===== src/rtl/n16_butterfly_base_n4_top.sv =====
// Streaming 16-point complex FFT: two radix-4 stages (DIF), ping-pong input
// and output stores, natural-order output with a fixed 4-cycle latency.
module n16_butterfly_base_n4_top #(
    parameter int unsigned DATA_WIDTH = 8,
    parameter int unsigned Wn_WIDTH   = 8,
    parameter int unsigned N_POINT    = 16
) (
    input  logic                                        sys_clk_i,
    input  logic                                        rst_n_i,
    input  logic                                        data_in_valid_i,
    input  logic signed [DATA_WIDTH-1:0]                xn_real_i,
    input  logic signed [DATA_WIDTH-1:0]                xn_imag_i,
    output logic                                        data_out_valid_o,
    output logic signed [DATA_WIDTH+Wn_WIDTH+1:0]       xk_real_o,
    output logic signed [DATA_WIDTH+Wn_WIDTH+1:0]       xk_imag_o
);

    localparam int unsigned DW = DATA_WIDTH;
    localparam int unsigned WW = Wn_WIDTH;
    localparam int unsigned IW = $clog2(N_POINT);
    localparam int unsigned NP = 16;
    localparam int unsigned OW = DW + WW + 2;
    // Stage-1 sum of four (negated) samples, stage-1 product, stage-2 sum.
    localparam int unsigned YW = DW + 3;
    localparam int unsigned ZW = DW + WW + 3;
    localparam int unsigned XW = DW + WW + 5;

    // cos(pi/8), sin(pi/8), cos(pi/4) in Q30, rounded to WW-2 fraction bits below.
    localparam longint unsigned C1_Q30 = 64'd992008095;
    localparam longint unsigned S1_Q30 = 64'd410903207;
    localparam longint unsigned H_Q30  = 64'd759250125;

    typedef enum logic {ST_IDLE, ST_STREAM} state_t;

    function automatic logic signed [WW-1:0] q_tw(input longint unsigned c);
        longint unsigned t;
        t = ((c << (WW - 2)) + 64'd536870912) >> 30;
        return WW'(t);
    endfunction

    localparam logic signed [WW-1:0] TW_ONE = WW'(64'd1 << (WW - 2));

    // W16^m = tw_cos(m) - j*tw_sin(m); only exponents n2*k1 in {0,1,2,3,4,6,9} occur.
    function automatic logic signed [WW-1:0] tw_cos(input logic [3:0] m);
        case (m)
            4'd0:    return TW_ONE;
            4'd1:    return q_tw(C1_Q30);
            4'd2:    return q_tw(H_Q30);
            4'd3:    return q_tw(S1_Q30);
            4'd6:    return -q_tw(H_Q30);
            4'd9:    return -q_tw(C1_Q30);
            default: return '0;
        endcase
    endfunction

    function automatic logic signed [WW-1:0] tw_sin(input logic [3:0] m);
        case (m)
            4'd1:    return q_tw(S1_Q30);
            4'd2:    return q_tw(H_Q30);
            4'd3:    return q_tw(C1_Q30);
            4'd4:    return TW_ONE;
            4'd6:    return q_tw(H_Q30);
            4'd9:    return -q_tw(S1_Q30);
            default: return '0;
        endcase
    endfunction

    logic [IW-1:0]          wr_cnt;
    logic                   wr_bank;
    logic                   s1_bank;
    logic                   go1, go2, go3, go4;
    logic                   ob_wr;
    logic                   bank3, bank4;
    logic                   rd_bank;
    logic [IW-1:0]          rd_idx;
    state_t                 state;
    logic                   frame_done_c;

    logic signed [DW-1:0]   ibuf_re [2][NP];
    logic signed [DW-1:0]   ibuf_im [2][NP];
    logic signed [ZW-1:0]   z_re    [NP];
    logic signed [ZW-1:0]   z_im    [NP];
    logic signed [ZW-1:0]   z_re_c  [NP];
    logic signed [ZW-1:0]   z_im_c  [NP];
    logic signed [OW-1:0]   x_re_c  [NP];
    logic signed [OW-1:0]   x_im_c  [NP];
    logic signed [OW-1:0]   obuf_re [2][NP];
    logic signed [OW-1:0]   obuf_im [2][NP];

    logic signed [YW-1:0]   ya_re, ya_im, xa, xb;
    logic signed [WW-1:0]   twc, tws;
    logic signed [XW-1:0]   xacc_re, xacc_im, za, zb;

    assign frame_done_c = data_in_valid_i && (wr_cnt == IW'(NP - 1));

    // Sample counter, bank select and the 4-deep frame-event pipeline.
    always_ff @(posedge sys_clk_i or negedge rst_n_i) begin
        if (!rst_n_i) begin
            wr_cnt  <= '0;
            wr_bank <= 1'b0;
            s1_bank <= 1'b0;
            go1     <= 1'b0;
            go2     <= 1'b0;
            go3     <= 1'b0;
            go4     <= 1'b0;
            ob_wr   <= 1'b0;
            bank3   <= 1'b0;
            bank4   <= 1'b0;
        end else begin
            if (data_in_valid_i) begin
                wr_cnt <= wr_cnt + 1'b1;
            end
            if (frame_done_c) begin
                wr_bank <= ~wr_bank;
                s1_bank <= wr_bank;
            end
            go1 <= frame_done_c;
            go2 <= go1;
            go3 <= go2;
            go4 <= go3;
            if (go2) begin
                ob_wr <= ~ob_wr;
            end
            bank3 <= ob_wr;
            bank4 <= bank3;
        end
    end

    // Stage 1: radix-4 butterfly over x[n2+4*n1] for each n2, then twiddle W16^(n2*k1).
    always_comb begin
        z_re_c = '{default: '0};
        z_im_c = '{default: '0};
        ya_re  = '0;
        ya_im  = '0;
        xa     = '0;
        xb     = '0;
        twc    = '0;
        tws    = '0;
        for (int n2 = 0; n2 < 4; n2++) begin
            for (int k1 = 0; k1 < 4; k1++) begin
                ya_re = '0;
                ya_im = '0;
                for (int n1 = 0; n1 < 4; n1++) begin
                    xa = YW'(ibuf_re[s1_bank][4'(n2 + 4 * n1)]);
                    xb = YW'(ibuf_im[s1_bank][4'(n2 + 4 * n1)]);
                    // multiply by (-j)^(n1*k1): swaps and negates only
                    case (2'(n1 * k1))
                        2'd0: begin ya_re = ya_re + xa; ya_im = ya_im + xb; end
                        2'd1: begin ya_re = ya_re + xb; ya_im = ya_im - xa; end
                        2'd2: begin ya_re = ya_re - xa; ya_im = ya_im - xb; end
                        default: begin ya_re = ya_re - xb; ya_im = ya_im + xa; end
                    endcase
                end
                twc = tw_cos(4'(n2 * k1));
                tws = tw_sin(4'(n2 * k1));
                z_re_c[4'(n2 * 4 + k1)] = ZW'(ya_re) * ZW'(twc) + ZW'(ya_im) * ZW'(tws);
                z_im_c[4'(n2 * 4 + k1)] = ZW'(ya_im) * ZW'(twc) - ZW'(ya_re) * ZW'(tws);
            end
        end
    end

    // Stage 2: radix-4 butterfly across n2 per k1, written straight to natural order k1+4*k2.
    always_comb begin
        x_re_c  = '{default: '0};
        x_im_c  = '{default: '0};
        xacc_re = '0;
        xacc_im = '0;
        za      = '0;
        zb      = '0;
        for (int k1 = 0; k1 < 4; k1++) begin
            for (int k2 = 0; k2 < 4; k2++) begin
                xacc_re = '0;
                xacc_im = '0;
                for (int n2 = 0; n2 < 4; n2++) begin
                    za = XW'(z_re[4'(n2 * 4 + k1)]);
                    zb = XW'(z_im[4'(n2 * 4 + k1)]);
                    case (2'(n2 * k2))
                        2'd0: begin xacc_re = xacc_re + za; xacc_im = xacc_im + zb; end
                        2'd1: begin xacc_re = xacc_re + zb; xacc_im = xacc_im - za; end
                        2'd2: begin xacc_re = xacc_re - za; xacc_im = xacc_im - zb; end
                        default: begin xacc_re = xacc_re - zb; xacc_im = xacc_im + za; end
                    endcase
                end
                x_re_c[4'(k1 + 4 * k2)] = OW'(xacc_re >>> 2);
                x_im_c[4'(k1 + 4 * k2)] = OW'(xacc_im >>> 2);
            end
        end
    end

    // Datapath storage: input ping-pong, stage-1 register, output ping-pong.
    always_ff @(posedge sys_clk_i) begin
        if (data_in_valid_i) begin
            ibuf_re[wr_bank][wr_cnt] <= xn_real_i;
            ibuf_im[wr_bank][wr_cnt] <= xn_imag_i;
        end
        if (go1) begin
            z_re <= z_re_c;
            z_im <= z_im_c;
        end
        if (go2) begin
            for (int i = 0; i < 16; i++) begin
                obuf_re[ob_wr][4'(i)] <= x_re_c[4'(i)];
                obuf_im[ob_wr][4'(i)] <= x_im_c[4'(i)];
            end
        end
    end

    // Output streamer: starts a frame on go4, walks X[0..15], zero when idle.
    always_ff @(posedge sys_clk_i or negedge rst_n_i) begin
        if (!rst_n_i) begin
            state            <= ST_IDLE;
            rd_bank          <= 1'b0;
            rd_idx           <= '0;
            data_out_valid_o <= 1'b0;
            xk_real_o        <= '0;
            xk_imag_o        <= '0;
        end else if (go4) begin
            state            <= ST_STREAM;
            rd_bank          <= bank4;
            rd_idx           <= IW'(1);
            data_out_valid_o <= 1'b1;
            xk_real_o        <= obuf_re[bank4][0];
            xk_imag_o        <= obuf_im[bank4][0];
        end else if (state == ST_STREAM) begin
            rd_idx           <= rd_idx + 1'b1;
            data_out_valid_o <= 1'b1;
            xk_real_o        <= obuf_re[rd_bank][rd_idx];
            xk_imag_o        <= obuf_im[rd_bank][rd_idx];
            if (rd_idx == IW'(NP - 1)) begin
                state <= ST_IDLE;
            end
        end else begin
            data_out_valid_o <= 1'b0;
            xk_real_o        <= '0;
            xk_imag_o        <= '0;
        end
    end

endmodule


===== config.mk =====
export PLATFORM = asap7
export DESIGN_NAME = n16_butterfly_base_n4_top
export DESIGN_NICKNAME = d
export VERILOG_FILES = /design/src/rtl/n16_butterfly_base_n4_top.sv
export SDC_FILE = /design/constraint.sdc
export NUM_CORES = 1
export LEC_CHECK = 0
export ABC_AREA = 1
export BUFFER_PORTS_ARGS = -buffer_cell BUFx2_ASAP7_75t_R
export CAP_MARGIN = 5
export CORE_UTILIZATION = 47
export CORNER = WC
export CTS_BUF_LIST = BUFx16f_ASAP7_75t_R
export DETAILED_ROUTE_END_ITERATION = 16
export PLACE_DENSITY = 0.85
export SYNTH_ARGS = -nofsm -noshare
export SYNTH_HDL_FRONTEND = slang
export SYNTH_SLANG_ARGS = --single-unit
export TNS_END_PERCENT = 10

===== constraint.sdc =====
# times in ps, capacitances in fF
create_clock -name sys_clk_i -period 431 [get_ports sys_clk_i]
set_input_delay 129.3 -clock sys_clk_i [delete_from_list [all_inputs] [get_ports sys_clk_i]]
set_output_delay 129.3 -clock sys_clk_i [all_outputs]
set_load 5 [all_outputs]

==> flow_summary.json, run 1 <==
{
  "drt_pre_antenna_iters": 2,
  "post-dp-hpwl_um": 128,
  "postSynthAreaPerCell_um2": 0.134,
  "seq_area_frac_synth_pct": 46.2,
  "detail_route.wl_per_cell_um": 1.06,
  "power.density_mw_per_mm2": 12700,
  "drive_above_1_share_pct": 20.0,
  "postSynth.topFlopCell": "DFFASRHQNx1",
  "fp.dieH_um": 6.94,
  "design.die.area_um2": 48.2,
  "total_leakage_power_uw": 0.0925,
  "setup-violations-final": 0,
  "starting_density_of_the_core_pct": 48.1,
  "fp-row-count": 18,
  "cts_made_buffers": 3,
  "ff_latch_area_um2": 5.31,
  "cts_post_setup_buffers_inserted": 0,
  "netlist-cell-type-count": 18,
  "cts_tree": "built",
  "route.detailed.drc": 0,
  "crit_arrival_ps": 189,
  "dieWidth_um": 6.94,
  "multi_input_area_um2": 3.03,
  "critical_path.startpoint_type": "flop",
  "worst_setup_hold_path_clk_slew_ps": 13,
  "htree_levels": 1,
  "run_status": "finished clean",
  "number_of_placed_cells_counting_well_taps": 137,
  "route.final.wire_length_um": 149,
  "crit_fanout": 1,
  "worst_clock_skew_ps": 1.25,
  "grt_remaining_overflow": 0,
  "tns_ps": 0,
  "place_congestion": 0.459,
  "detailroute.via_count": 575,
  "crit_path_end_kind": "primary output",
  "setup.worst_path.class": "flop to primary output",
  "irDropWorstVdd_v": 0.00697,
  "clock-sinks": 14,
  "first_global_vias": 601,
  "ys_ff_latch": 14,
  "cts-root-buf": "BUFx16f",
  "drtAntennaViolNets": 0,
  "post-synth-top-count-cell": "BUFx2",
  "timing.critical_path.required_ps": 302,
  "num_io_pins": 56,
  "hold_buffers": 0,
  "fillCellCount": 146,
  "timing_hold_violations_final": 0,
  "gr-usage-all-layers_pct": 3.85,
  "core_area_um2": 23.9,
  "slew-limit-headroom_pct": 69.5,
  "worstSkewPairLatency_ps": 48,
  "grt_start_max_net_pins": 15,
  "grt_setup_unrepaired": "no",
  "hold_path.class": "flop to flop",
  "area_growth_syn_to_layout_pct": 15.4,
  "yosys-top-cells-area": "DFFASRHQNx1 (46%), BUFx2 (23%), NAND2x1 (3.8%), NAND2x2 (3.8%), OAI21x1 (3.0%)",
  "tightest_slew_ps": 97.6,
  "final.period_utilization_pct": 73.9,
  "cts.repair.resized": 0,
  "postSynthCellCount": 86,
  "layout.nets": 125,
  "yosysWarningCount": 3,
  "ctsLongestPathBuffers": 2,
  "max_cap_viol_count": 0,
  "portBuffers": 3,
  "synth.cell_area_um2": 11.5,
  "post-synth-top-area-fraction_pct": 46.2,
  "finish.cell_count_without_fillers": 141,
  "final_number_of_max_transition_violations": 0,
  "grt_first_pass_wirelength_um": 230,
  "synth_area_leader_cell": "DFFASRHQNx1",
  "post_synth_most_frequent_cells": "BUFx2 (36), DFFASRHQNx1 (14), INVx1 (6)",
  "asyncSetResetFlopFracSynth_pct": 100,
  "n_antenna_cell": 0,
  "drtIter0Drc": 14,
  "finalWorstPathRequiredPeriod_ps": 319,
  "drt-vias-per-instance": 4.08,
  "achievable_freq_mhz": 3140
}
## state kept, by name (all words and copies together), names as in the netlist
signal	cells
go2	1
go3	1
go1	1
go4	1
state	1
data_out_valid_o	1
rd_idx	4
wr_cnt	4
## critical path, cell delays in order (launching register included)
cell         delay (ps)
DFFASRHQNx1          82
INVx1                17
BUFx2                42
## per-layer routing
metal	track usage [%]	routed length (µm)
M4	3.57	23
M5	2.70	17
M2	6.36	38
M7	0	0
M6	0	0
M3	6.79	70
## final timing paths
check	to	slack [ps]	depth (start not counted)	start
worst max-delay path	data_out_valid_o	112	2	data_out_valid_o$_DFF_PN0_
worst min-delay path	go4$_DFF_PN0_	68	1	go3$_DFF_PN0_
worst max register to register	rd_idx[2]$_DFFE_PN0P_	147	4	state$_DFF_PN0_
worst min register to register	go4$_DFF_PN0_	68	1	go3$_DFF_PN0_
max in group asynchronous	wr_cnt[0]$_DFFE_PN0P_	319	1	rst_n_i
min in group asynchronous	rd_idx[1]$_DFFE_PN0P_	90	1	rst_n_i
## kinds of logic after synthesis
group | count (synthesis) | synth area share [%]
AO/OA/AOI/OAI | 3 | 3.05
XOR/XNOR | 5 | 7.11
buffers and inverters | 45 | 26.6
flip-flops | 14 | 46.2
other | 2 | 0.761
AND/OR/NAND/NOR | 17 | 16.2
## through the flow
| stage | hold slack, ps | util, % | instance area (µm²) | worst slack (ps) | total power [µW] |
|---|---|---|---|---|---|
| 6_report | 68.5 | 55.5 | 13.3 | 112 | 168 |
| 3_3_place_gp | 67.8 | 51.2 | 12.2 | 129 | 115 |
| 3_5_place_dp | 69.9 | 51.2 | 12.2 | 124 | 118 |
| 2_1_floorplan | 67.2 | - | 13.6 | 164 | 115 |
| 5_1_grt | 69.6 | 55.5 | 13.3 | 106 | 173 |
| 4_1_cts | 69.4 | 55.5 | 13.3 | 111 | 169 |
## layout make-up
class | count | area share, %
Sequential cell | 14 | 40.0
Multi-Input combinational cell | 25 | 22.9
Tie cell | 50 | 16.5
Tap cell | 36 | 7.92
Clock buffer | 3 | 7.26
Inverter | 9 | 3.30
Timing Repair Buffer | 3 | 1.65
Clock inverter | 1 | 0.440
## layout by cell type, fill, tap and decap left out, types with 3 or more instances in the layout
cell type / instances
BUFx16f: 3
BUFx2: 3
DFFASRHQNx1: 14
INVx1: 6
INVx2: 4
NAND2x1: 5
NAND2x2: 3
NOR2x1: 3
OAI21x1: 3
TIEHIx1: 14
TIELOx1: 36
## power breakdown
group	leakage (µW)	switching [µW]	total, µW	internal [µW]
logic	0.0381	32.6	55.8	23.1
clock network	0.0219	12.6	50.6	38.0
registers	0.0325	13.6	61.3	47.7
Power figures use the tool's default switching activity.
==> run 2: changes to the inputs <==
Settings changed: CORE_UTILIZATION 47 to 39, PLACE_DENSITY 0.85 to 0.76.
Clock period 431 ps to 260 ps, I/O delays scaled along.
==> run 2 against run 1 <==
  * The run now ends with negative setup slack unresolved
  * Sequential share of layout area decreased by 1.2 points
  * Core utilization decreased by 6.1 points
  * Routed wire length decreased by 0.67%
  * Register-to-register slack got worse by 140 ps
  * Critical path type unchanged
  * Largest power group is now combinational logic
==> flow_summary.json, run 2 (synthesized netlist as in run 1, its figures left out) <==
{
  "portBuffers": 3,
  "total_leakage_power_uw": 0.0973,
  "area_growth_syn_to_layout_pct": 19.0,
  "worstSkewPairLatency_ps": 48,
  "drtAntennaViolNets": 0,
  "final.setup.worst_slack_ps": -1.74,
  "reg2reg_to": "rd_idx[2]$_DFFE_PN0P_",
  "num_io_pins": 56,
  "starting_density_of_the_core_pct": 41.5,
  "most_common_cell_after_layout_fill_and_taps_aside": "TIELOx1",
  "critical_path.startpoint_type": "flop",
  "max_cap_viol_count": 0,
  "violations": "negative setup slack",
  "tightest_slew_ps": 93.6,
  "run_status": "finished with violations",
  "ctsLongestPathBuffers": 2,
  "finalWorstPathRequiredPeriod_ps": 262,
  "dieWidth_um": 7.43,
  "r2r_path_start": "rd_idx[0]$_DFFE_PN0P_",
  "cts_post_setup_buffers_inserted": 0,
  "slew-limit-headroom_pct": 70.7,
  "worst_clock_skew_ps": 1.32,
  "hold_buffers": 0,
  "post_layout_util_pct": 49.4,
  "crit_fanout": 1,
  "cts_tree": "built",
  "crit_arrival_ps": 184,
  "rr_worst_depth": 4,
  "place_congestion": 0.486,
  "cts_made_buffers": 3,
  "crit_chain": "INVx1, BUFx3",
  "timing.critical_path.required_ps": 182,
  "final.period_utilization_pct": 101,
  "final_number_of_max_transition_violations": 0,
  "drt-vias-per-instance": 3.80,
  "setup-violations-final": 1,
  "detailroute.via_count": 559,
  "irDropWorstVdd_v": 0.0133,
  "route.final.wire_length_um": 148,
  "hold_path.class": "input port to asynchronous set/reset pin",
  "route.detailed.drc": 0,
  "critical_path.endpoint": "data_out_valid_o",
  "fp.dieH_um": 7.43,
  "worst_setup_hold_path_clk_slew_ps": 13,
  "grt_first_pass_wirelength_um": 245,
  "design.die.area_um2": 55.2,
  "htree_levels": 1,
  "cpLargestDelayFamily": "flip-flops",
  "drt_pre_antenna_iters": 2,
  "drive_above_1_share_pct": 23.9,
  "number_of_placed_cells_counting_well_taps": 143,
  "most-common-layout-cells": "TIELOx1 (36), DFFASRHQNx1 (14), TIEHIx1 (14), INVx1 (6), BUFx2 (6)",
  "cp.depth": 2,
  "critical_path_buf_inv_count": 2,
  "timing_hold_violations_final": 0,
  "power.density_mw_per_mm2": 21100,
  "timing.reg2reg.setup_slack_ps": 5,
  "core_area_um2": 27.7,
  "crit_slowest_cell": "DFFASRHQNx1",
  "n_antenna_cell": 0,
  "clock-sinks": 14,
  "crit_path_end_kind": "primary output",
  "gr-usage-all-layers_pct": 3.50,
  "post-dp-hpwl_um": 127,
  "pre_cts_slack_ps": 1.38,
  "layout.nets": 129,
  "grt_start_max_net_pins": 15,
  "achievable_freq_mhz": 3820,
  "grt_setup_unrepaired": "yes",
  "layout_top_registers": "rd_idx x4, wr_cnt x4",
  "first_global_vias": 571,
  "setup.worst_path.class": "flop to primary output",
  "fp-row-count": 19,
  "cts-root-buf": "BUFx16f",
  "crit_start": "data_out_valid_o$_DFF_PN0_",
  "drtIter0Drc": 24,
  "detail_route.wl_per_cell_um": 1.01,
  "finish.cell_count_without_fillers": 147,
  "delay_contributed_by_the_slowest_stage_of_the_critical_path_ps": 82,
  "grt_remaining_overflow": 0,
  "tns_ps": -1.74
}
## run 2: cell count changes in the layout (fill, tap and decap cells not counted), sizes merged
cell  delta
BUF      +4
## run 2: layout make-up
class	instances	area [µm²]
clock inverter	1	0.0583
timing repair buffer	7	0.525
tap	38	1.11
sequential	14	5.31
multi-input combinational	25	3.09
inverter	9	0.437
tie	50	2.19
fill	153	14.0
clock buffer	3	0.962
## run 2: layer usage
metal	routed length, µm	vias up	track usage [%]
M3	73	48	6.85
M1	-	210	-
M4	21	21	2.97
M7	0	-	0
M2	44	280	6.25
M6	0	0	0
M5	9	0	1.18
## run 2: worst min-delay path by stage
stage,start,endpoint,slack (ps),depth (start not counted)
finish,rst_n_i,go1$_DFF_PN0_,41,1
global route,rst_n_i,wr_cnt[1]$_DFFE_PN0P_,43,1
CTS,rst_n_i,wr_cnt[1]$_DFFE_PN0P_,42,1
detailed placement,go1$_DFF_PN0_,go2$_DFF_PN0_,68,1
global placement,go1$_DFF_PN0_,go2$_DFF_PN0_,68,1
floorplan,rst_n_i,data_out_valid_o$_DFF_PN0_,50,0
## run 2: what timing repair did
| action | in CTS | in global routing |
|---|---|---|
| pin swaps | 0 | 0 |
| gates cloned | 0 | 0 |
| gates resized for setup | 1 | 1 |
| endpoints found under the setup margin | 1 | 3 |
## run 2: report_power, final
part | internal [µW] | switching [µW] | total [µW]
logic | 45.4 | 61.4 | 107
clock network | 63.0 | 21.7 | 84.8
registers | 79.1 | 17.8 | 96.9
total | 188 | 101 | 289
## run 2: through the flow
| stage | hold WS, ps | power [µW] | instance area, µm² |
|---|---|---|---|
| 2_1_floorplan | 49.8 | 191 | 13.6 |
| 3_3_place_gp | 68.0 | 199 | 12.6 |
| 3_5_place_dp | 68.3 | 202 | 12.6 |
| 4_1_cts | 41.6 | 288 | 13.6 |
| 5_1_grt | 42.8 | 297 | 13.7 |
| 6_report | 40.7 | 289 | 13.7 |
